`config.mk`:
```
export PLATFORM = ihp-sg13g2
export DESIGN_NAME = circular_dma_mm2s
export DESIGN_NICKNAME = d
export VERILOG_FILES = /design/src/rtl/circular_dma_mm2s.sv
export SDC_FILE = /design/constraint.sdc
export NUM_CORES = 1
export LEC_CHECK = 0
export ABC_AREA = 1
export BUFFER_PORTS_ARGS = -buffer_cell sg13g2_buf_2
export CAP_MARGIN = 40
export CORE_MARGIN = 20
export CORE_UTILIZATION = 56
export CTS_CLUSTER_DIAMETER = 40
export DETAILED_ROUTE_END_ITERATION = 6
export PLACE_DENSITY = 0.84
export SYNTH_ARGS = -nofsm -noshare
export SYNTH_HDL_FRONTEND = slang
export SYNTH_SLANG_ARGS = --single-unit
```
`constraint.sdc`:
```
create_clock -name clk -period 11.9 [get_ports clk]
set_input_delay 0.595 -clock clk [delete_from_list [all_inputs] [get_ports clk]]
set_output_delay 0.595 -clock clk [all_outputs]
set_load 0.1 [all_outputs]
```
`src/rtl/circular_dma_mm2s.sv`:
```
// circular_dma_mm2s
//   Drains a memory ring buffer through an AXI DataMover MM2S channel.
//   The producer's progress arrives as a byte offset (write_ptr). Reads are
//   issued in bursts of at most C_MAX_BURST beats that never cross the ring
//   end. Returned data is forwarded unbuffered to m_axis. read_ptr advances
//   only when the matching DataMover status comes back clean.
//
// Ports
//   clk, rst_n                 clock, async active-low reset
//   enable                     run/stop (sampled in IDLE and ERROR only)
//   mem_base, mem_size         ring base address and size in bytes
//   write_ptr                  producer offset in bytes
//   read_ptr, bytes_read       consumer offset, running byte total
//   irq                        sticky error flag, cleared by enable=0
//   busy                       high whenever the FSM is not in IDLE
//   m_axis_mm2s_cmd_*          DataMover command stream
//   s_axis_mm2s_sts_*          DataMover status stream
//   s_axis_mm2s_*              read data from DataMover
//   m_axis_*                   delivered data stream
//
// state   | meaning
// --------+-----------------------------------------------------------
// S_IDLE  | compute next burst; clear pointers while disabled
// S_CMD   | present registered command until accepted
// S_DATA  | combinational pass-through of read data until tlast
// S_STS   | wait for status; advance pointers on a clean, tag-matched one
// S_ERROR | irq high, no commands; leave when enable drops
module circular_dma_mm2s #(
  parameter int C_ADDR_WIDTH = 32,
  parameter int C_AXIS_WIDTH = 64,
  parameter int C_MAX_BURST  = 16
) (
  input  logic                      clk,
  input  logic                      rst_n,
  input  logic                      enable,
  input  logic [C_ADDR_WIDTH-1:0]   mem_base,
  input  logic [31:0]               mem_size,
  input  logic [31:0]               write_ptr,
  output logic [31:0]               read_ptr,
  output logic [31:0]               bytes_read,
  output logic                      irq,
  output logic                      busy,
  output logic [C_ADDR_WIDTH+47:0]  m_axis_mm2s_cmd_tdata,
  output logic                      m_axis_mm2s_cmd_tvalid,
  input  logic                      m_axis_mm2s_cmd_tready,
  input  logic [7:0]                s_axis_mm2s_sts_tdata,
  input  logic                      s_axis_mm2s_sts_tkeep,
  input  logic                      s_axis_mm2s_sts_tlast,
  input  logic                      s_axis_mm2s_sts_tvalid,
  output logic                      s_axis_mm2s_sts_tready,
  input  logic [C_AXIS_WIDTH-1:0]   s_axis_mm2s_tdata,
  input  logic                      s_axis_mm2s_tlast,
  input  logic                      s_axis_mm2s_tvalid,
  output logic                      s_axis_mm2s_tready,
  output logic [C_AXIS_WIDTH-1:0]   m_axis_tdata,
  output logic                      m_axis_tlast,
  output logic                      m_axis_tvalid,
  input  logic                      m_axis_tready
);

  localparam logic [31:0] BEAT  = 32'(C_AXIS_WIDTH / 8);
  localparam logic [31:0] CHUNK = 32'(C_MAX_BURST * (C_AXIS_WIDTH / 8));

  typedef enum logic [2:0] {
    S_IDLE,
    S_CMD,
    S_DATA,
    S_STS,
    S_ERROR
  } state_t;

  state_t state, state_nxt;

  logic [31:0]             read_ptr_q;
  logic [31:0]             bytes_read_q;
  logic [31:0]             len_q;
  logic [31:0]             size_q;
  logic [3:0]              tag_cnt;
  logic [3:0]              tag_q;
  logic                    irq_q;
  logic [C_ADDR_WIDTH+47:0] cmd_q;
  logic [C_ADDR_WIDTH+47:0] cmd_w;

  logic [31:0] avail;
  logic [31:0] room;
  logic [31:0] len_raw;
  logic [31:0] len_w;
  logic [31:0] rp_sum;
  logic        launch;
  logic        sts_ok;

  // Status sideband carries nothing this block needs.
  logic unused_sts;
  assign unused_sts = s_axis_mm2s_sts_tkeep ^ s_axis_mm2s_sts_tlast;

  always_comb begin
    avail = (write_ptr >= read_ptr_q) ? (write_ptr - read_ptr_q)
                                      : (mem_size - read_ptr_q + write_ptr);
    room    = mem_size - read_ptr_q;
    len_raw = avail;
    if (CHUNK < len_raw) len_raw = CHUNK;
    if (room < len_raw)  len_raw = room;
    len_w = len_raw & ~(BEAT - 32'd1);
  end

  assign launch = enable && (mem_size != 32'd0) && (len_w != 32'd0);
  assign sts_ok = s_axis_mm2s_sts_tdata[7] &&
                  (s_axis_mm2s_sts_tdata[6:4] == 3'b000) &&
                  (s_axis_mm2s_sts_tdata[3:0] == tag_q);
  assign rp_sum = read_ptr_q + len_q;

  // INCR type, EOF set, everything else reserved zero.
  always_comb begin
    cmd_w = '0;
    cmd_w[22:0] = len_w[22:0];
    cmd_w[23] = 1'b1;
    cmd_w[30] = 1'b1;
    cmd_w[C_ADDR_WIDTH+31:32] = mem_base + C_ADDR_WIDTH'(read_ptr_q);
    cmd_w[C_ADDR_WIDTH+35:C_ADDR_WIDTH+32] = tag_cnt;
  end

  always_ff @(posedge clk or negedge rst_n) begin
    if (!rst_n) state <= S_IDLE;
    else        state <= state_nxt;
  end

  always_comb begin
    state_nxt              = state;
    m_axis_mm2s_cmd_tvalid = 1'b0;
    s_axis_mm2s_sts_tready = 1'b0;
    s_axis_mm2s_tready     = 1'b0;
    m_axis_tvalid          = 1'b0;
    m_axis_tdata           = '0;
    m_axis_tlast           = 1'b0;
    case (state)
      S_IDLE: begin
        if (launch) state_nxt = S_CMD;
      end
      S_CMD: begin
        m_axis_mm2s_cmd_tvalid = 1'b1;
        if (m_axis_mm2s_cmd_tready) state_nxt = S_DATA;
      end
      S_DATA: begin
        m_axis_tvalid      = s_axis_mm2s_tvalid;
        m_axis_tdata       = s_axis_mm2s_tdata;
        m_axis_tlast       = s_axis_mm2s_tlast;
        s_axis_mm2s_tready = m_axis_tready;
        if (s_axis_mm2s_tvalid && m_axis_tready && s_axis_mm2s_tlast)
          state_nxt = S_STS;
      end
      S_STS: begin
        s_axis_mm2s_sts_tready = 1'b1;
        if (s_axis_mm2s_sts_tvalid) state_nxt = sts_ok ? S_IDLE : S_ERROR;
      end
      S_ERROR: begin
        if (!enable) state_nxt = S_IDLE;
      end
      default: state_nxt = S_IDLE;
    endcase
  end

  always_ff @(posedge clk or negedge rst_n) begin
    if (!rst_n) begin
      read_ptr_q   <= '0;
      bytes_read_q <= '0;
      len_q        <= '0;
      size_q       <= '0;
      tag_cnt      <= '0;
      tag_q        <= '0;
      irq_q        <= 1'b0;
      cmd_q        <= '0;
    end else begin
      case (state)
        S_IDLE: begin
          if (launch) begin
            len_q  <= len_w;
            size_q <= mem_size;
            tag_q  <= tag_cnt;
            cmd_q  <= cmd_w;
          end else if (!enable) begin
            read_ptr_q   <= '0;
            bytes_read_q <= '0;
            tag_cnt      <= '0;
          end
        end
        S_CMD: begin
          if (m_axis_mm2s_cmd_tready) tag_cnt <= tag_cnt + 4'd1;
        end
        S_STS: begin
          if (s_axis_mm2s_sts_tvalid) begin
            if (sts_ok) begin
              // Landing exactly on the ring end wraps to offset 0.
              read_ptr_q   <= (rp_sum == size_q) ? 32'd0 : rp_sum;
              bytes_read_q <= bytes_read_q + len_q;
            end else begin
              irq_q <= 1'b1;
            end
          end
        end
        S_ERROR: begin
          if (!enable) irq_q <= 1'b0;
        end
        default: ;
      endcase
    end
  end

  assign read_ptr              = read_ptr_q;
  assign bytes_read            = bytes_read_q;
  assign irq                   = irq_q;
  assign busy                  = (state != S_IDLE);
  assign m_axis_mm2s_cmd_tdata = cmd_q;

endmodule

```
`ihp-sg13g2_excerpts/config.mk`:
```
# From ihp-sg13g2/config.mk (excerpt)
# A value set with ?= is a default, which the design's own settings replace.
export DONT_USE_CELLS += \
sg13g2_lgcp_1 \
sg13g2_sighold \
sg13g2_slgcp_1 \
sg13g2_dfrbp_2
export CORE_MARGIN ?= 17.5
export PLACE_DENSITY ?= 0.65
export MIN_ROUTING_LAYER    ?= Metal2
export MAX_ROUTING_LAYER    ?= Metal5
```
`ihp-sg13g2_excerpts/tech.lef`:
```
# From ihp-sg13g2/lef/sg13g2_tech.lef (excerpt)
LAYER Metal2
  TYPE ROUTING ;
  DIRECTION VERTICAL ;
  PITCH 0.48 ;
  WIDTH 0.20 ;
END Metal2
LAYER Metal3
  TYPE ROUTING ;
  DIRECTION HORIZONTAL ;
  PITCH 0.42 ;
  WIDTH 0.20 ;
END Metal3
LAYER Metal4
  TYPE ROUTING ;
  DIRECTION VERTICAL ;
  PITCH 0.48 ;
  WIDTH 0.20 ;
END Metal4
LAYER Metal5
  TYPE ROUTING ;
  DIRECTION HORIZONTAL ;
  PITCH 0.42 ;
  WIDTH 0.20 ;
END Metal5
# From ihp-sg13g2/lef/sg13g2_stdcell.lef (excerpt)
SITE CoreSite
  CLASS CORE ;
  SIZE 0.48 BY 3.78 ;
END CoreSite
```
`ihp-sg13g2_excerpts/setRC.tcl`:
```
# From ihp-sg13g2/setRC.tcl (excerpt)
# kohm/um and pF/um, for estimates until the routed wires are extracted.
set_layer_rc -layer Metal2 -resistance 2.53519E-03 -capacitance 1.69121E-04
set_layer_rc -layer Metal3 -resistance 1.54329E-03 -capacitance 1.82832E-04
set_layer_rc -layer Metal4 -resistance 6.31424E-04 -capacitance 1.66454E-04
set_layer_rc -layer Metal5 -resistance 6.84051E-04 -capacitance 8.57431E-05
set_wire_rc -signal -resistance 2.07259E-03 -capacitance 1.73072E-04
set_wire_rc -clock -resistance 2.48603E-03 -capacitance 1.44812E-04
```
`ihp-sg13g2_excerpts/cells.lib`:
```
/* Parts of the Liberty data used for synthesis and timing (excerpt, values as in the source).
   Cells: for some kinds of gate, the type with the most total area after synthesis of run 1. Some
   cells of the worst setup path after layout of run 1 are included. Some of that path's arcs have
   their delay table, in full. Of an arc's conditions, only those that set its delay on the path are
   kept. The other tables are samples, cut to their first index points. Everything else is left out.
   */
/* ihp-sg13g2/lib/sg13g2_stdcell_typ_1p20V_25C.lib */
library (sg13g2_stdcell_typ_1p20V_25C) {
  delay_model : table_lookup;
  capacitive_load_unit (1,pf);
  leakage_power_unit : "1pW";
  time_unit : "1ns";
  voltage_unit : "1V";
  nom_temperature : 25;
  nom_voltage : 1.2;
  operating_conditions (sg13g2_stdcell_typ_1p20V_25C) {
    process : 1;
    temperature : 25;
    voltage : 1.2;
  }
  lu_table_template (TIMING_DELAY_7x7ds1) {
    variable_1 : input_net_transition;
    variable_2 : total_output_net_capacitance;
  }
  power_lut_template (passive_POWER_7x1ds1) {
    variable_1 : input_transition_time;
  }
  cell (sg13g2_dfrbpq_1) {
    area : 48.9888;
    cell_leakage_power : 510.516;
    pin (Q) {
      direction : "output";
      function : "IQ";
    }
    pin (CLK) {
      direction : "input";
      capacitance : 0.00276968;
      internal_power () {
        rise_power (passive_POWER_7x1ds1) {
          index_1 ("0.0186, 0.0966");
          values ( \
            "0.0110468, 0.0106605" \
          );
        }
      }
    }
    pin (D) {
      direction : "input";
      capacitance : 0.00141962;
    }
    pin (RESET_B) {
      direction : "input";
      capacitance : 0.00508666;
    }
    ff (IQ,IQN) {
      clear : "RESET_B'";
      clocked_on : "CLK";
      next_state : "D";
    }
  }
  cell (sg13g2_nand2_1) {
    area : 7.2576;
    cell_leakage_power : 81.2456;
    pin (Y) {
      direction : "output";
      function : "!(A*B)";
    }
    pin (A) {
      direction : "input";
      capacitance : 0.00288593;
    }
    pin (B) {
      direction : "input";
      capacitance : 0.00297812;
    }
  }
  cell (sg13g2_nand2_2) {
    area : 10.8864;
    pin (Y) {
      direction : "output";
      function : "!(A*B)";
      timing () {
        related_pin : "B";
        timing_sense : negative_unate;
        timing_type : combinational;
        cell_fall (TIMING_DELAY_7x7ds1) {
          index_1 ("0.0186, 0.0966, 0.174, 0.3294, 0.6408, 1.263, 2.5074");
          index_2 ("0.001, 0.0468, 0.078, 0.1296, 0.216, 0.36, 0.6");
          values ( \
            "0.0335398, 0.133185, 0.199677, 0.309473, 0.493418, 0.799786, 1.31017", \
            "0.0573555, 0.170153, 0.237361, 0.347459, 0.53152, 0.838136, 1.34871", \
            "0.0707263, 0.201703, 0.271956, 0.383336, 0.567648, 0.874229, 1.38559", \
            "0.0874377, 0.253501, 0.332187, 0.450887, 0.638709, 0.946017, 1.45676", \
            "0.109149, 0.33448, 0.431088, 0.567201, 0.771483, 1.08904, 1.60204", \
            "0.141235, 0.454795, 0.580609, 0.752435, 0.993675, 1.34648, 1.8855", \
            "0.190172, 0.620193, 0.797667, 1.02807, 1.33693, 1.76615, 2.37824" \
          );
        }
      }
    }
    pin (A) {
      direction : "input";
      capacitance : 0.00559162;
    }
    pin (B) {
      direction : "input";
      capacitance : 0.00571313;
    }
  }
  cell (sg13g2_nor2_1) {
    area : 7.2576;
    cell_leakage_power : 82.9235;
    pin (Y) {
      direction : "output";
      function : "!(A+B)";
    }
    pin (A) {
      direction : "input";
      capacitance : 0.00304068;
    }
    pin (B) {
      direction : "input";
      capacitance : 0.00291906;
    }
  }
  cell (sg13g2_o21ai_1) {
    area : 9.072;
    pin (Y) {
      direction : "output";
      function : "!((A1+A2)*B1)";
      timing () {
        related_pin : "B1";
        timing_sense : negative_unate;
        timing_type : combinational;
        when : "(!A1 * A2)";
        cell_rise (TIMING_DELAY_7x7ds1) {
          index_1 ("0.0186, 0.0966, 0.174, 0.3294, 0.6408, 1.263, 2.5074");
          index_2 ("0.001, 0.0234, 0.039, 0.0648, 0.108, 0.18, 0.3");
          values ( \
            "0.0262113, 0.103863, 0.156151, 0.242507, 0.386914, 0.627693, 1.0289", \
            "0.049992, 0.147256, 0.200681, 0.287231, 0.43188, 0.672791, 1.0747", \
            "0.0625123, 0.18345, 0.241251, 0.329751, 0.474512, 0.715363, 1.11694", \
            "0.0802571, 0.241576, 0.311932, 0.411152, 0.56194, 0.803997, 1.20556", \
            "0.103777, 0.328262, 0.421662, 0.547293, 0.722422, 0.979961, 1.38616", \
            "0.13537, 0.446501, 0.576663, 0.744918, 0.972709, 1.28196, 1.72688", \
            "0.176977, 0.604649, 0.788552, 1.02673, 1.33513, 1.7471, 2.29607" \
          );
        }
      }
    }
    pin (A1) {
      direction : "input";
      capacitance : 0.00337155;
    }
    pin (A2) {
      direction : "input";
      capacitance : 0.0033406;
    }
    pin (B1) {
      direction : "input";
      capacitance : 0.00320963;
    }
  }
}
```
Word-level counts from Yosys, hierarchy flattened --
Cells that the tools add are included.
Word-level totals: output and inout bits 215, word-level logic and storage cells 86, input bits 178, register bits 195
Operators by class: multiplexer cells 33, magnitude comparators 3, reductions and logical operators 19, $add $sub $neg 7, equal/unequal tests 15
Operators by type and width (number):
- 32-bit 2-to-1 mux | 10
- 32-bit adder | 4
- 32-bit case mux with 2 select lines | 2
- 64-bit 2-to-1 mux | 1
- 32-bit nonzero test | 2
- 32-bit subtractor | 2
- 32-bit equality test | 1
- 32-bit greater-or-equal comparator | 1
- 32-bit < comparator | 1
- 8-bit by 32-bit < comparator with 1-bit output (first input constant) | 1
- 3-bit 2-to-1 mux | 6
- 2-bit inequality test (second input constant) | 9
- 3-bit case mux with 5 select lines | 1
- 4-bit 2-to-1 mux | 3
- 5-bit AND reduction | 2
- 1-bit 2-to-1 mux | 8
- 4-bit case mux with 2 select lines | 1
- 4-bit AND reduction | 2
- 3-bit by 2-bit equality test with 1-bit output (second input constant) | 2
- 1-bit logical AND | 6
- 3-bit logical NOT | 2
- 2-bit nonzero test | 3
- 4-bit by 1-bit adder with 4-bit output (second input constant) | 1
- 4-bit equality test | 1
- 5 further kinds | 5

Depth between registers and ports, before layout --
Gate-level depths: netlist of run 1.
depth after elaboration 11, gate-level depth with buffers 56

Least setup slack after synthesis of run 1 --
No wires, ideal clock.
path type reg2reg, start point register state[0], end point register bytes_read_q[31], in the netlist bytes_read[31], required time 11.769 ns, period minus slack after synthesis 4.448 ns, arrival time 4.316 ns, setup slack 7.452 ns, stages on the path, launching flop included 41, buffers on the path 2, path through dfrbpq_1 > buf_2 > inv_1 > nor3_1 > nor2_1 > nor3_1 > nand2_1 > buf_1 > inv_2 > and3_1 > and2_1 > nand2_1 > inv_1 > nand2_1 > nor2b_1 > nand2_1 > nor2b_1 > nand2_1 > (+5 left out) > nand2_1 > nor2b_1 > nand2_1 > nor2b_1 > nand2_1 > inv_1 > nand2_1 > inv_1 > nand2_1 > inv_1 > nand2_1 > inv_1 > nand2_1 > inv_1 > nand2_1 > inv_1 > nor2_1 > nor3_1
RTL lines:
- start, declared | line 72 | state_t state, state_nxt;
- start signal, assigned | line 124 | else state <= state_nxt;
- end signal, assigned | line 194 | bytes_read_q <= bytes_read_q + len_q;
- end, declared | line 75 | logic [31:0] bytes_read_q;

Worst setup path in the final report of run 1 --
start point register read_ptr_q[4], in the netlist read_ptr[4], end point register size_q[23]
On the way: cells in the longest elaborated chain, start to end 10, elaborated cells on any way between the ends 12
Ends and longest elaborated chain:
- start, declared | line 74 | logic [31:0] read_ptr_q;
- start signal, assigned | line 193 | read_ptr_q <= (rp_sum == size_q) ? 32'd0 : rp_sum;
- 32-bit subtractor | line 98, 99
- 32-bit adder | line 98 | : (mem_size - read_ptr_q + write_ptr);
- 32-bit 2-to-1 mux | line 97 | avail = (write_ptr >= read_ptr_q) ? (write_ptr - read_ptr_q)
- 8-bit by 32-bit < comparator with 1-bit output | line 101 | if (CHUNK < len_raw) len_raw = CHUNK;
- 32-bit 2-to-1 mux | line 101
- 32-bit < comparator | line 102 | if (room < len_raw) len_raw = room;
- 32-bit 2-to-1 mux (*) | line 102
- 32-bit nonzero test (*) | line 106 | assign launch = enable && (mem_size != 32'd0) && (len_w != 32'd0);
- 1-bit logical AND (*) | line 106
- 2-bit AND reduction (no line) (*)
- end signal, assigned | line 177 | size_q <= mem_size;
- end, declared | line 77 | logic [31:0] size_q;
Every way passes the cells marked *; elsewhere a longest branch is shown, timed or not. A chain may end at the register's enable or synchronous reset.

The excerpt's cells in the synthesized netlist of run 1 --
Instances and area:
- dfrbpq_1 | number 140, total area 6858.4 sq um
- nand2_1 | number 423, total area 3070.0 sq um
- nor2_1 | number 219, total area 1589.4 sq um
- o21ai_1 | number 122, total area 1106.8 sq um
- nand2_2 | number 34, total area 370.1 sq um
- types not in the excerpt (30) | number 1073, total area 10176.0 sq um
- all cells | number 2011, total area 23170.7 sq um

Worst setup path after layout of run 1, arc by arc --
Extracted parasitics: loads include the wires, and delays are computed at the effective capacitance, not at the whole load.
Launch: path type reg2reg, clock arrival at the launching flip-flop 0.3658 ns
Arc by arc:
- dfrbpq_1 | pins CLK to Q, edge in and out rise to rise, input wire delay 0.0000 ns, input slew 0.0245 ns, load capacitance 0.0322 pF, arc delay 0.2485 ns
- buf_1 | pins A to X, edge in and out rise to rise, input wire delay 0.0007 ns, input slew 0.1361 ns, load capacitance 0.0406 pF, arc delay 0.2078 ns
- xnor2_1 | pins A to Y, edge in and out rise to rise, input wire delay 0.0004 ns, input slew 0.1705 ns, load capacitance 0.0077 pF, arc delay 0.1450 ns
- nand2_1 | pins A to Y, edge in and out rise to fall, input wire delay 0.0000 ns, input slew 0.1026 ns, load capacitance 0.0069 pF, arc delay 0.0838 ns
- nand2_1 | pins A to Y, edge in and out fall to rise, input wire delay 0.0000 ns, input slew 0.0625 ns, load capacitance 0.0139 pF, arc delay 0.0784 ns
- nand3_1 | pins A to Y, edge in and out rise to fall, input wire delay 0.0003 ns, input slew 0.0714 ns, load capacitance 0.0101 pF, arc delay 0.1196 ns
- nand2_1 | pins A to Y, edge in and out fall to rise, input wire delay 0.0001 ns, input slew 0.1089 ns, load capacitance 0.0139 pF, arc delay 0.0967 ns
- nand3_1 | pins A to Y, edge in and out rise to fall, input wire delay 0.0002 ns, input slew 0.0799 ns, load capacitance 0.0057 pF, arc delay 0.0946 ns
- nand2_1 | pins A to Y, edge in and out fall to rise, input wire delay 0.0001 ns, input slew 0.0779 ns, load capacitance 0.0080 pF, arc delay 0.0639 ns
- nand3_1 | pins A to Y, edge in and out rise to fall, input wire delay 0.0001 ns, input slew 0.0515 ns, load capacitance 0.0038 pF, arc delay 0.0720 ns
- nand2_1 | pins A to Y, edge in and out fall to rise, input wire delay 0.0000 ns, input slew 0.0603 ns, load capacitance 0.0086 pF, arc delay 0.0597 ns
- nand3_1 | pins A to Y, edge in and out rise to fall, input wire delay 0.0001 ns, input slew 0.0506 ns, load capacitance 0.0054 pF, arc delay 0.0818 ns
- (+29 left out)
- nor2_1 | pins B to Y, edge in and out fall to rise, input wire delay 0.0000 ns, input slew 0.1153 ns, load capacitance 0.0067 pF, arc delay 0.0992 ns
- nand2_2 | pins B to Y, edge in and out rise to fall, input wire delay 0.0000 ns, input slew 0.0857 ns, load capacitance 0.0106 pF, arc delay 0.0771 ns
- nand2_2 | pins A to Y, edge in and out fall to rise, input wire delay 0.0002 ns, input slew 0.0480 ns, load capacitance 0.0152 pF, arc delay 0.0507 ns
- buf_1 | pins A to X, edge in and out rise to rise, input wire delay 0.0001 ns, input slew 0.0520 ns, load capacitance 0.0282 pF, arc delay 0.1431 ns
- buf_1 | pins A to X, edge in and out rise to rise, input wire delay 0.0006 ns, input slew 0.1211 ns, load capacitance 0.0518 pF, arc delay 0.2338 ns
- buf_1 | pins A to X, edge in and out rise to rise, input wire delay 0.0003 ns, input slew 0.2155 ns, load capacitance 0.0326 pF, arc delay 0.2047 ns
- buf_1 | pins A to X, edge in and out rise to rise, input wire delay 0.0001 ns, input slew 0.1391 ns, load capacitance 0.0335 pF, arc delay 0.1890 ns
- buf_1 | pins A to X, edge in and out rise to rise, input wire delay 0.0004 ns, input slew 0.1423 ns, load capacitance 0.0239 pF, arc delay 0.1631 ns
- buf_1 | pins A to X, edge in and out rise to rise, input wire delay 0.0004 ns, input slew 0.1041 ns, load capacitance 0.0231 pF, arc delay 0.1504 ns
- buf_1 | pins A to X, edge in and out rise to rise, input wire delay 0.0002 ns, input slew 0.1011 ns, load capacitance 0.0332 pF, arc delay 0.1777 ns
- nand2_1 | pins A to Y, edge in and out rise to fall, input wire delay 0.0005 ns, input slew 0.1412 ns, load capacitance 0.0039 pF, arc delay 0.0766 ns
- o21ai_1 | pins B1 to Y, edge in and out fall to rise, input wire delay 0.0000 ns, input slew 0.0549 ns, load capacitance 0.0043 pF, arc delay 0.0501 ns
End of the path: arrival time 6.5268 ns, required time 12.1333 ns, setup slack 5.6065 ns

==> results of run 1 <==
sequential cells by signal (all words and copies together) (netlist names):
name,flops
irq,1
state,3
size_q,32
tag_cnt,4
read_ptr,29
bytes_read,29
tag_q,4
len_q,5
m_axis_mm2s_cmd_tdata,33
power breakdown:
group / internal, mW / switching (mW)
clock: 0.401 / 0.183
sequential: 0.815 / 0.0556
combinational: 0.235 / 0.740
stage by stage:
stage / hold WS, ns / power, mW / area [sq um] / std cells
floorplan: 0.2616 / 1.663 / 23480 / 2053
global placement: 0.2759 / 1.818 / 25770 / 2355
detailed placement: 0.2779 / 1.844 / 25770 / 2355
CTS: 0.2862 / 2.432 / 27340 / 2416
global route: 0.3002 / 2.534 / 27340 / 2416
finish: 0.2850 / 2.431 / 27340 / 2416
worst max-delay path by stage:
| stage | from | end | slack [ns] | cells after the start |
|---|---|---|---|---|
| floorplan | state[0] | bytes_read[31] | 7.45 | 40 |
| global placement | write_ptr[5] | size_q[22] | 5.76 | 53 |
| detailed placement | write_ptr[4] | size_q[23] | 5.62 | 53 |
| CTS | read_ptr[4] | size_q[22] | 5.76 | 52 |
| global route | read_ptr[4] | size_q[23] | 4.93 | 52 |
| finish | read_ptr[4] | size_q[23] | 5.61 | 52 |
worst max-delay path, delay by kind of cell, from the launching register on:
family | cells | cell delay, ns
and+or+nand+nor | 39 | 3.72
buffers and inverters | 10 | 1.88
xor gates and xnor gates | 1 | 0.15
DFF | 1 | 0.25
AOI/OAI and AO/OA | 2 | 0.15
placed cells by master, fill, tap and decap left out:
cell	Yosys	routed
sg13g2_nand2_1	423	423
sg13g2_buf_2	11	347
sg13g2_inv_1	235	247
sg13g2_nor2_1	219	219
sg13g2_dfrbpq_1	140	140
sg13g2_o21ai_1	122	122
sg13g2_nand3_1	120	120
sg13g2_nor2b_1	107	107
sg13g2_xnor2_1	104	104
sg13g2_a21oi_1	93	93
sg13g2_nand2b_1	80	80
sg13g2_buf_1	76	77
sg13g2_tielo	1	43
sg13g2_nor3_1	39	39
sg13g2_xor2_1	36	36
sg13g2_nand4_1	34	34
sg13g2_nand2_2	34	34
sg13g2_buf_8	18	33
sg13g2_a22oi_1	26	26
sg13g2_and2_1	18	18
sg13g2_buf_16	3	16
sg13g2_inv_2	15	15
sg13g2_nor4_1	13	13
sg13g2_a21o_1	6	6
sg13g2_mux2_1	5	5
sg13g2_or2_1	5	5
sg13g2_a221oi_1	4	4
sg13g2_nor2_2	3	3
sg13g2_and3_1	2	2
sg13g2_and4_1	1	1
sg13g2_nor2b_2	1	1
sg13g2_nand3b_1	1	1
sg13g2_a21oi_2	1	1
sg13g2_inv_4	1	1
layer usage:
metal	vias up	routed length, microns	global-route usage, %
Metal1	7176	-	-
Metal3	454	27360	21.31
Metal5	-	32	0
Metal4	8	2469	0.2830
Metal2	6269	30030	32.15
logic make-up after synthesis:
kind of cell / after synthesis / synth area share, %
AND/OR/NAND/NOR: 1100 / 38.78
flip-flops: 140 / 29.60
other: 1 / 0.03132
buffers and inverters: 373 / 12.15
multiplexers: 5 / 0.3915
AO/OA/AOI/OAI: 252 / 10.28
XOR/XNOR: 140 / 8.770
cell type report:
class	instances	area, sq um	area share, %
sequential	140	6858	25.09
timing repair buffer	424	3707	13.56
tie	43	312.1	1.142
clock inverter	12	65.32	0.2389
clock buffer	49	1504	5.502
inverter	251	1399	5.117
multi-input combinational	1497	13490	49.35
==> flow_results.xml, run 1 <==
<?xml version="1.0" encoding="UTF-8"?>
<metrics>
  <group name="drt">
    <metric name="drt_pass1_iterations" unit="">5</metric>
    <metric name="drtAntennaViolNets" unit="">0</metric>
    <metric name="detail_route.wl_per_cell" unit="microns">24.79</metric>
    <metric name="drt_wl_total" unit="microns">59900</metric>
    <metric name="detailroute.via_count" unit="">13907</metric>
    <metric name="detail_route.vias_per_cell" unit="">5.756</metric>
    <metric name="initialDrtViolationCount" unit="">884</metric>
    <metric name="drc" unit="">0</metric>
  </group>
  <group name="place">
    <metric name="detailedPlace.worstSlack" unit="ns">5.624</metric>
    <metric name="place.detailed.hpwl" unit="microns">50600</metric>
    <metric name="io_buffer_count" unit="">347</metric>
    <metric name="place.gp.congestion" unit="">0.7208</metric>
  </group>
  <group name="cts">
    <metric name="cts_resized" unit="">0</metric>
    <metric name="cts.sinks" unit="">140</metric>
    <metric name="cts_tree" unit="">built</metric>
    <metric name="cts-buffers-inserted" unit="">49</metric>
    <metric name="postCtsHoldBufs" unit="">0</metric>
    <metric name="reg_clk_slew_reported_paths" unit="ns">0.03</metric>
    <metric name="htree_levels" unit="">5</metric>
    <metric name="post-cts-setup-buffer-count" unit="">0</metric>
    <metric name="clock_path_buffers" unit="">3</metric>
    <metric name="worstSkewPairLatency" unit="ns">0.37</metric>
    <metric name="ctsRootBufferMaster" unit="">sg13g2_buf_8</metric>
  </group>
  <group name="timing">
    <metric name="setup-tns-final" unit="ns">0</metric>
    <metric name="finalWorstSetupSlack" unit="ns">5.606</metric>
    <metric name="grt_setup_unrepaired" unit="">false</metric>
    <metric name="relSlewSlack" unit="%">85.14</metric>
    <metric name="final_max_slew_viol_count" unit="">0</metric>
    <metric name="final-hold-violation-count" unit="">0</metric>
    <metric name="timing.final.setup_violations" unit="">0</metric>
    <metric name="fin_skew" unit="ns">0.01240</metric>
    <metric name="fmax" unit="MHz">158.9</metric>
    <metric name="fanout_violations" unit="">1</metric>
    <metric name="timing_worst_slew_pin_value" unit="ns">0.3726</metric>
    <metric name="timing.final.crit_share" unit="%">52.89</metric>
    <metric name="period_needed" unit="ns">6.294</metric>
  </group>
  <group name="logic_synthesis">
    <metric name="yosysWarningCount" unit="">1</metric>
    <metric name="dominantRegCellSynth" unit="">sg13g2_dfrbpq_1</metric>
    <metric name="leading_cell_types_by_total_area_after_synthesis" unit="">sg13g2_dfrbpq_1 30%, sg13g2_nand2_1 13%, sg13g2_nor2_1 6.9%</metric>
    <metric name="synth_largest_type_area_fraction" unit="%">29.60</metric>
    <metric name="synth.avg_cell_area" unit="sq um">11.52</metric>
    <metric name="post-synth-top-area-cell" unit="">sg13g2_dfrbpq_1</metric>
    <metric name="synth.cells.most_frequent" unit="">423 x sg13g2_nand2_1, 235 x sg13g2_inv_1, 219 x sg13g2_nor2_1</metric>
    <metric name="yosys_register_bits" unit="">140</metric>
    <metric name="syn-instance-count" unit="">2011</metric>
    <metric name="syn-cell-area" unit="sq mm">0.02317</metric>
    <metric name="yosysSeqAreaShare" unit="%">29.60</metric>
    <metric name="post_synth_num_cell_types" unit="">35</metric>
    <metric name="synth_most_common_cell" unit="">sg13g2_nand2_1</metric>
  </group>
  <group name="setup_path">
    <metric name="crit_required" unit="ns">12.13</metric>
    <metric name="startpoint_type" unit="">register</metric>
    <metric name="crit_path_largest_cell_delay" unit="ns">0.27</metric>
    <metric name="worst_setup_path_end_kind" unit="">register</metric>
    <metric name="critPathMostFrequentCell" unit="">sg13g2_nand2_1</metric>
    <metric name="rr_startpoint" unit="">read_ptr[4]</metric>
    <metric name="crit_path_max_fanout" unit="">8</metric>
    <metric name="reg2reg_depth" unit="">52</metric>
    <metric name="critical_path_class" unit="">reg -&gt; reg</metric>
    <metric name="rrSetupSlack" unit="ns">5.61</metric>
    <metric name="endpoint_of_the_worst_register_to_register_path" unit="">size_q[23]</metric>
    <metric name="cp_data_arrival_time" unit="ns">6.53</metric>
    <metric name="critical_path.slowest_cell" unit="">sg13g2_nand3_1</metric>
  </group>
  <group name="floorplanning">
    <metric name="initial_core_util" unit="%">56.97</metric>
    <metric name="num_rows" unit="">53</metric>
    <metric name="floorplan.die_area" unit="sq mm">0.05925</metric>
    <metric name="well_tap_count" unit="">0</metric>
    <metric name="core" unit="sq mm">0.04068</metric>
    <metric name="top_level_ports" unit="">393</metric>
    <metric name="die_y" unit="microns">243.4</metric>
    <metric name="fp.dieW" unit="microns">243.4</metric>
  </group>
  <group name="hold_path">
    <metric name="worstHoldPathType" unit="">reg -&gt; reg</metric>
    <metric name="hold_end" unit="">m_axis_mm2s_cmd_tdata[35]</metric>
    <metric name="holdPathStages" unit="">2</metric>
    <metric name="timing.hold.worst.start" unit="">m_axis_mm2s_cmd_tdata[35]</metric>
  </group>
  <group name="finish">
    <metric name="fillers" unit="">2146</metric>
    <metric name="final_layout_size_suffix_gt1_share" unit="%">18.67</metric>
    <metric name="final_nets" unit="">2584</metric>
    <metric name="final_core_utilization" unit="%">67.21</metric>
    <metric name="antenna_cells" unit="">0</metric>
    <metric name="syn_to_final_growth" unit="%">17.98</metric>
  </group>
  <group name="global_routing">
    <metric name="global_route_usage_over_all_layers" unit="%">13.15</metric>
    <metric name="grt_max_degree" unit="">17</metric>
    <metric name="grt_remaining_overflow" unit="">0</metric>
    <metric name="antenna_violations_before_repair" unit="">0</metric>
    <metric name="grt_first_pass_wirelength" unit="microns">91090</metric>
    <metric name="grt_pass1_vias" unit="">13546</metric>
  </group>
  <group name="run_status">
    <metric name="violations" unit="">max-fanout violations</metric>
    <metric name="outcome" unit="">finished, violations left</metric>
  </group>
  <group name="power">
    <metric name="power_density" unit="mW/mm^2">88.93</metric>
    <metric name="vdd.ir_drop.worst" unit="uV">1285</metric>
    <metric name="p_leak" unit="nW">996.2</metric>
  </group>
  <group name="run">
    <metric name="cap_violations" unit="">0</metric>
  </group>
</metrics>
No activity file was read; power rests on OpenSTA's default activity.
==> run 2: changes to the inputs <==
--- a/config.mk
+++ b/config.mk
@@ -9,10 +9,10 @@
 export BUFFER_PORTS_ARGS = -buffer_cell sg13g2_buf_2
 export CAP_MARGIN = 40
 export CORE_MARGIN = 20
-export CORE_UTILIZATION = 56
+export CORE_UTILIZATION = 55
 export CTS_CLUSTER_DIAMETER = 40
 export DETAILED_ROUTE_END_ITERATION = 6
-export PLACE_DENSITY = 0.84
+export PLACE_DENSITY = 0.83
 export SYNTH_ARGS = -nofsm -noshare
 export SYNTH_HDL_FRONTEND = slang
 export SYNTH_SLANG_ARGS = --single-unit
==> constraint.sdc (replaced) <==
create_clock -name clk -period 6.25 [get_ports clk]
set_input_delay 0.3125 -clock clk [delete_from_list [all_inputs] [get_ports clk]]
set_output_delay 0.3125 -clock clk [all_outputs]
set_load 0.1 [all_outputs]
==> run 2 against run 1 <==
Effect of this change:
- the run still ends with max-fanout violations unresolved
- first-iteration DRC count decreased by 9.8%
- total power increased by 91%
- final cell count increased by 0.12%
- utilization decreased by 0.57 points
- design area about the same
- sequential cell count unchanged
- worst hold slack got worse by 0.15 ns
- clock skew about the same
- clock-buffer cell count unchanged
- clock power increased by 91%
- register-to-register slack got worse by 4.9 ns
- worst setup slack got worse by 4.9 ns
==> flow_results.xml, run 2 (synthesized netlist as in run 1, its figures left out) <==
<?xml version="1.0" encoding="UTF-8"?>
<metrics>
  <group name="run_status">
    <metric name="outcome" unit="">finished, violations left</metric>
    <metric name="violations" unit="">max-fanout violations</metric>
  </group>
  <group name="timing">
    <metric name="grt_setup_unrepaired" unit="">false</metric>
    <metric name="fanout_violations" unit="">1</metric>
    <metric name="timing_worst_slew_pin_value" unit="ns">0.4191</metric>
    <metric name="fin_skew" unit="ns">0.01272</metric>
    <metric name="setup-tns-final" unit="ns">0</metric>
    <metric name="fmax" unit="MHz">179.5</metric>
    <metric name="final_max_slew_viol_count" unit="">0</metric>
    <metric name="final-hold-violation-count" unit="">0</metric>
    <metric name="timing.final.setup_violations" unit="">0</metric>
    <metric name="relSlewSlack" unit="%">83.29</metric>
    <metric name="timing.final.crit_share" unit="%">89.14</metric>
    <metric name="period_needed" unit="ns">5.571</metric>
  </group>
  <group name="global_routing">
    <metric name="grt_first_pass_wirelength" unit="microns">90890</metric>
    <metric name="grt_max_degree" unit="">17</metric>
    <metric name="antenna_violations_before_repair" unit="">0</metric>
    <metric name="grt_remaining_overflow" unit="">0</metric>
    <metric name="global_route_usage_over_all_layers" unit="%">12.78</metric>
    <metric name="grt_pass1_vias" unit="">13624</metric>
  </group>
  <group name="power">
    <metric name="p_leak" unit="nW">1019</metric>
    <metric name="vdd.ir_drop.worst" unit="uV">8242</metric>
    <metric name="power.total" unit="mW">4.638</metric>
    <metric name="power_density" unit="mW/mm^2">169.5</metric>
  </group>
  <group name="cts">
    <metric name="reg_clk_slew_reported_paths" unit="ns">0.03</metric>
    <metric name="cts.sinks" unit="">140</metric>
    <metric name="worstSkewPairLatency" unit="ns">0.37</metric>
    <metric name="cts_resized" unit="">0</metric>
    <metric name="ctsRootBufferMaster" unit="">sg13g2_buf_8</metric>
    <metric name="postCtsHoldBufs" unit="">0</metric>
    <metric name="cts-buffers-inserted" unit="">49</metric>
    <metric name="post-cts-setup-buffer-count" unit="">0</metric>
    <metric name="clock_path_buffers" unit="">3</metric>
    <metric name="cts_tree" unit="">built</metric>
    <metric name="htree_levels" unit="">5</metric>
  </group>
  <group name="finish">
    <metric name="layout.cell_area.non_filler" unit="sq mm">0.02736</metric>
    <metric name="multiInputGateArea" unit="sq mm">0.01349</metric>
    <metric name="final_nets" unit="">2587</metric>
    <metric name="layout_common_cells" unit="">423 x sg13g2_nand2_1, 349 x sg13g2_buf_2, 247 x sg13g2_inv_1, 219 x sg13g2_nor2_1, 140 x sg13g2_dfrbpq_1</metric>
    <metric name="antenna_cells" unit="">0</metric>
    <metric name="layout.cells.most_common" unit="">sg13g2_nand2_1</metric>
    <metric name="fillers" unit="">2178</metric>
    <metric name="ff_latch_area" unit="sq mm">0.006858</metric>
    <metric name="syn_to_final_growth" unit="%">18.09</metric>
    <metric name="number_of_flip_flops_under_the_largest_register_name" unit="">33</metric>
    <metric name="final_layout_size_suffix_gt1_share" unit="%">18.73</metric>
    <metric name="post_layout_nonfiller_instances" unit="">2419</metric>
  </group>
  <group name="place">
    <metric name="io_buffer_count" unit="">347</metric>
    <metric name="place.gp.congestion" unit="">0.7325</metric>
    <metric name="place.detailed.hpwl" unit="microns">50700</metric>
    <metric name="place_inst" unit="">2358</metric>
    <metric name="dpl-instance-area" unit="sq mm">0.02579</metric>
  </group>
  <group name="setup_path">
    <metric name="rr_startpoint" unit="">read_ptr[4]</metric>
    <metric name="crit_path_largest_cell_delay" unit="ns">0.28</metric>
    <metric name="critPathMostFrequentCell" unit="">sg13g2_nand2_1</metric>
    <metric name="critical_path_class" unit="">reg -&gt; reg</metric>
    <metric name="critical_path.slowest_cell" unit="">sg13g2_nand3_1</metric>
    <metric name="crit_path_max_fanout" unit="">8</metric>
    <metric name="crit_required" unit="ns">6.50</metric>
    <metric name="setup.worst_path.start" unit="">read_ptr[4]</metric>
    <metric name="cp_data_arrival_time" unit="ns">5.82</metric>
    <metric name="rrSetupSlack" unit="ns">0.68</metric>
    <metric name="reg2reg_depth" unit="">49</metric>
    <metric name="endpoint_of_the_worst_register_to_register_path" unit="">m_axis_mm2s_cmd_tdata[33]</metric>
    <metric name="startpoint_type" unit="">register</metric>
    <metric name="setup.worst_path.end" unit="">m_axis_mm2s_cmd_tdata[33]</metric>
    <metric name="worst_setup_path_end_kind" unit="">register</metric>
  </group>
  <group name="drt">
    <metric name="drc" unit="">0</metric>
    <metric name="initialDrtViolationCount" unit="">797</metric>
    <metric name="detail_route.vias_per_cell" unit="">5.694</metric>
    <metric name="wl_metal3" unit="microns">26870</metric>
    <metric name="routedLengthmetal2" unit="microns">30250</metric>
    <metric name="detailroute.via_count" unit="">13774</metric>
    <metric name="drtAntennaViolNets" unit="">0</metric>
    <metric name="drt_pass1_iterations" unit="">4</metric>
    <metric name="wl_metal4" unit="microns">2701</metric>
    <metric name="drt_wl_total" unit="microns">59820</metric>
    <metric name="detail_route.wl_per_cell" unit="microns">24.73</metric>
  </group>
  <group name="floorplanning">
    <metric name="core" unit="sq mm">0.04106</metric>
    <metric name="num_rows" unit="">53</metric>
    <metric name="die_y" unit="microns">245.3</metric>
    <metric name="initial_core_util" unit="%">56.43</metric>
    <metric name="floorplan.die_area" unit="sq mm">0.06015</metric>
    <metric name="top_level_ports" unit="">393</metric>
    <metric name="fp.dieW" unit="microns">245.3</metric>
    <metric name="well_tap_count" unit="">0</metric>
  </group>
  <group name="hold_path">
    <metric name="worstHoldPathType" unit="">in -&gt; reg</metric>
  </group>
  <group name="run">
    <metric name="cap_violations" unit="">0</metric>
  </group>
</metrics>
## run 2: area by class of cell
cell class	count	share of cell area, %
timing repair buffer	427	13.64
inverter	251	5.112
sequential	140	25.06
clock inverter	12	0.2387
tie	43	1.141
clock buffer	49	5.497
multi-input combinational	1497	49.31
## run 2: per-layer routing
metal   track usage, %  share of wire (%)  vias up
Metal1               -                  -     7170
Metal2           31.37                 51     6178
Metal3           20.49                 45      426
Metal4          0.4614                4.5        0
Metal5               0                  0        -
## run 2: where the power goes
group          internal [mW]  switching, mW  total (mW)
sequential              1.55          0.104        1.65
combinational          0.451           1.42        1.87
clock                  0.764          0.351        1.12
total                   2.77           1.87        4.64
## run 2: worst max-delay path, delay by kind of cell (launching register included)
kind,cells,cell delay (ns)
AO/OA/AOI/OAI,2,0.16
XOR/XNOR,1,0.16
buffers and inverters,5,0.93
flip-flops,1,0.19
multiplexers,1,0.19
AND/OR/NAND/NOR,40,3.81
## run 2: how the worst min path moves through the flow
stage	slack, ns	start	endpoint	cells past startpoint
finish	0.14	mem_base[1]	m_axis_mm2s_cmd_tdata[33]	2
global placement	0.28	m_axis_mm2s_cmd_tdata[47]	m_axis_mm2s_cmd_tdata[47]	2
detailed placement	0.28	m_axis_mm2s_cmd_tdata[55]	m_axis_mm2s_cmd_tdata[55]	2
global route	0.09	mem_base[1]	m_axis_mm2s_cmd_tdata[33]	2
floorplan	0.26	tag_cnt[2]	tag_cnt[2]	2
CTS	0.11	enable	state[2]	3
## run 2: per-stage QoR
stage / setup slack (ns) / hold slack (ns) / util [%]
final: 0.6787 / 0.1361 / 66.64
after global routing: 0.1537 / 0.09256 / 66.64
after CTS: 0.7847 / 0.1105 / 66.64
after detailed placement: 0.8363 / 0.2788 / 62.82
after global placement: 1.017 / 0.2761 / 62.82
after floorplan: 1.802 / 0.2616 / -
==> run 3: changes to the inputs <==
--- a/config.mk
+++ b/config.mk
@@ -8,11 +8,13 @@
 export ABC_AREA = 1
 export BUFFER_PORTS_ARGS = -buffer_cell sg13g2_buf_2
 export CAP_MARGIN = 40
+export CELL_PAD_IN_SITES_DETAIL_PLACEMENT = 0
+export CELL_PAD_IN_SITES_GLOBAL_PLACEMENT = 1
 export CORE_MARGIN = 20
-export CORE_UTILIZATION = 55
+export CORE_UTILIZATION = 40
 export CTS_CLUSTER_DIAMETER = 40
 export DETAILED_ROUTE_END_ITERATION = 6
-export PLACE_DENSITY = 0.83
+export PLACE_DENSITY_LB_ADDON = 0.1
 export SYNTH_ARGS = -nofsm -noshare
 export SYNTH_HDL_FRONTEND = slang
 export SYNTH_SLANG_ARGS = --single-unit
==> run 3 against run 2 <==
Effect of this change:
- the flow still finishes with violations (max-fanout violations)
- critical path depth is 4 lower
- via count fell by 3.6%
- first-iteration DRC count down 32%
- non-clock buffer count grew 1
- worst setup slack improved by 0.013 ns
- global-route usage fell by 2.4 points
- die area up 31%
- largest power group unchanged
- highest routed layer unchanged
==> flow_results.xml, run 3 (synthesized netlist as in run 1, its figures left out) <==
<?xml version="1.0" encoding="UTF-8"?>
<metrics>
  <group name="place">
    <metric name="io_buffer_count" unit="">347</metric>
    <metric name="dpl-instance-area" unit="sq mm">0.02580</metric>
    <metric name="place.detailed.hpwl" unit="microns">54150</metric>
    <metric name="place.gp.congestion" unit="">0.6489</metric>
    <metric name="place_inst" unit="">2359</metric>
  </group>
  <group name="cts">
    <metric name="worstSkewPairLatency" unit="ns">0.37</metric>
    <metric name="postCtsHoldBufs" unit="">0</metric>
    <metric name="cts.sinks" unit="">140</metric>
    <metric name="cts_resized" unit="">0</metric>
    <metric name="ctsRootBufferMaster" unit="">sg13g2_buf_8</metric>
    <metric name="post-cts-setup-buffer-count" unit="">0</metric>
    <metric name="cts_tree" unit="">built</metric>
    <metric name="cts-buffers-inserted" unit="">49</metric>
    <metric name="htree_levels" unit="">5</metric>
    <metric name="reg_clk_slew_reported_paths" unit="ns">0.03</metric>
    <metric name="clock_path_buffers" unit="">3</metric>
  </group>
  <group name="run_status">
    <metric name="violations" unit="">max-fanout violations</metric>
    <metric name="outcome" unit="">finished, violations left</metric>
  </group>
  <group name="hold_path">
    <metric name="holdPathStages" unit="">2</metric>
    <metric name="hold_end" unit="">m_axis_mm2s_cmd_tdata[32]</metric>
    <metric name="timing.hold.worst.start" unit="">mem_base[0]</metric>
    <metric name="worstHoldPathType" unit="">in -&gt; reg</metric>
  </group>
  <group name="timing">
    <metric name="fin_skew" unit="ns">0.01020</metric>
    <metric name="finalHoldWorstSlack" unit="ns">0.1353</metric>
    <metric name="timing_worst_slew_pin_value" unit="ns">0.3481</metric>
    <metric name="fanout_violations" unit="">1</metric>
    <metric name="timing.final.setup_violations" unit="">0</metric>
    <metric name="relSlewSlack" unit="%">86.12</metric>
    <metric name="grt_setup_unrepaired" unit="">false</metric>
    <metric name="timing.final.crit_share" unit="%">88.93</metric>
    <metric name="setup-tns-final" unit="ns">0</metric>
    <metric name="fmax" unit="MHz">179.9</metric>
    <metric name="final_max_slew_viol_count" unit="">0</metric>
    <metric name="final-hold-violation-count" unit="">0</metric>
    <metric name="period_needed" unit="ns">5.558</metric>
  </group>
  <group name="floorplanning">
    <metric name="die_y" unit="microns">280.7</metric>
    <metric name="num_rows" unit="">62</metric>
    <metric name="top_level_ports" unit="">393</metric>
    <metric name="initial_core_util" unit="%">41.11</metric>
    <metric name="well_tap_count" unit="">0</metric>
    <metric name="fp.dieW" unit="microns">280.7</metric>
    <metric name="floorplan.die_area" unit="sq mm">0.07878</metric>
    <metric name="core" unit="sq mm">0.05636</metric>
  </group>
  <group name="setup_path">
    <metric name="rrSetupSlack" unit="ns">0.69</metric>
    <metric name="rr_startpoint" unit="">read_ptr[4]</metric>
    <metric name="worst_setup_path_end_kind" unit="">register</metric>
    <metric name="startpoint_type" unit="">register</metric>
    <metric name="crit_path_max_fanout" unit="">8</metric>
    <metric name="crit_required" unit="ns">6.49</metric>
    <metric name="reg2reg_depth" unit="">45</metric>
    <metric name="endpoint_of_the_worst_register_to_register_path" unit="">m_axis_mm2s_cmd_tdata[52]</metric>
    <metric name="crit_path_largest_cell_delay" unit="ns">0.30</metric>
    <metric name="cp_data_arrival_time" unit="ns">5.80</metric>
    <metric name="critical_path.slowest_cell" unit="">sg13g2_dfrbpq_1</metric>
    <metric name="critical_path_class" unit="">reg -&gt; reg</metric>
    <metric name="critPathMostFrequentCell" unit="">sg13g2_nand3_1</metric>
  </group>
  <group name="drt">
    <metric name="initialDrtViolationCount" unit="">540</metric>
    <metric name="drt_pass1_iterations" unit="">5</metric>
    <metric name="detail_route.wl_per_cell" unit="microns">26.20</metric>
    <metric name="drt_wl_total" unit="microns">63400</metric>
    <metric name="drtAntennaViolNets" unit="">0</metric>
    <metric name="drc" unit="">0</metric>
    <metric name="detail_route.vias_per_cell" unit="">5.487</metric>
    <metric name="detailroute.via_count" unit="">13278</metric>
  </group>
  <group name="run">
    <metric name="cap_violations" unit="">0</metric>
  </group>
  <group name="finish">
    <metric name="final_nets" unit="">2588</metric>
    <metric name="final_layout_size_suffix_gt1_share" unit="%">18.68</metric>
    <metric name="layout.cells.most_common" unit="">sg13g2_nand2_1</metric>
    <metric name="antenna_cells" unit="">0</metric>
    <metric name="layout.cell_area.non_filler" unit="sq mm">0.02737</metric>
    <metric name="layout_common_cells" unit="">423 x sg13g2_nand2_1, 348 x sg13g2_buf_2, 247 x sg13g2_inv_1, 219 x sg13g2_nor2_1, 140 x sg13g2_dfrbpq_1</metric>
    <metric name="syn_to_final_growth" unit="%">18.11</metric>
    <metric name="number_of_flip_flops_under_the_largest_register_name" unit="">33</metric>
    <metric name="post_layout_nonfiller_instances" unit="">2420</metric>
  </group>
  <group name="global_routing">
    <metric name="grt_remaining_overflow" unit="">0</metric>
    <metric name="grt_pass1_vias" unit="">13725</metric>
    <metric name="antenna_violations_before_repair" unit="">0</metric>
    <metric name="grt_max_degree" unit="">17</metric>
    <metric name="global_route_usage_over_all_layers" unit="%">10.42</metric>
    <metric name="grt_first_pass_wirelength" unit="microns">94240</metric>
  </group>
  <group name="power">
    <metric name="vdd.ir_drop.worst" unit="uV">4520</metric>
    <metric name="power.total" unit="mW">4.643</metric>
    <metric name="power_density" unit="mW/mm^2">169.7</metric>
    <metric name="p_leak" unit="nW">1926</metric>
  </group>
</metrics>
==> run 3: cell count changes in the layout (fill, tap and decap cells not counted) <==
cell / before / now
sg13g2_buf_1: 78 / 80
sg13g2_buf_2: 349 / 348
==> run 3: area by class of cell <==
cell class | instances | area, sq um
flip-flops and latches | 140 | 6858
inverters | 251 | 1399
repair buffers | 428 | 3738
tie cells | 43 | 312.1
multi-input cells | 1497 | 13490
clock buffers | 49 | 1504
clock inverters | 12 | 65.32
fillers | 3610 | 28990
==> run 3: worst max path at each step <==
stage / startpoint / end
after global placement: read_ptr[4] / m_axis_mm2s_cmd_tdata[57]
after floorplan: state[0] / bytes_read[31]
after global routing: read_ptr[4] / m_axis_mm2s_cmd_tdata[52]
after detailed placement: read_ptr[4] / m_axis_mm2s_cmd_tdata[55]
final: read_ptr[4] / m_axis_mm2s_cmd_tdata[52]
after CTS: read_ptr[4] / m_axis_mm2s_cmd_tdata[52]
==> run 3: worst max-delay path, delay by kind of cell, from the launching register on <==
family | cells | cell delay, ns
AND/OR/NAND/NOR | 32 | 3.11
AO/OA/AOI/OAI | 7 | 1.10
buffers and inverters | 5 | 0.78
flip-flops | 1 | 0.30
XOR/XNOR | 1 | 0.13
==> run 3: power breakdown <==
group	internal (mW)	switching, mW
Sequential	1.55	0.110
Clock	0.764	0.352
Combinational	0.451	1.41
Total	2.77	1.87
==> run 3: stage by stage <==
stage / setup slack [ns] / utilization, %
floorplan: 1.802 / -
global placement: 0.7954 / 45.78
detailed placement: 0.6575 / 45.78
CTS: 0.6344 / 48.56
global route: 0.07353 / 48.56
finish: 0.6916 / 48.56
==> run 3: routing by layer <==
| layer | track usage (%) | routed length [microns] |
|---|---|---|
| Metal2 | 23.73 | 31560 |
| Metal5 | 0 | 0 |
| Metal4 | 0 | 775 |
| Metal3 | 18.43 | 31060 |
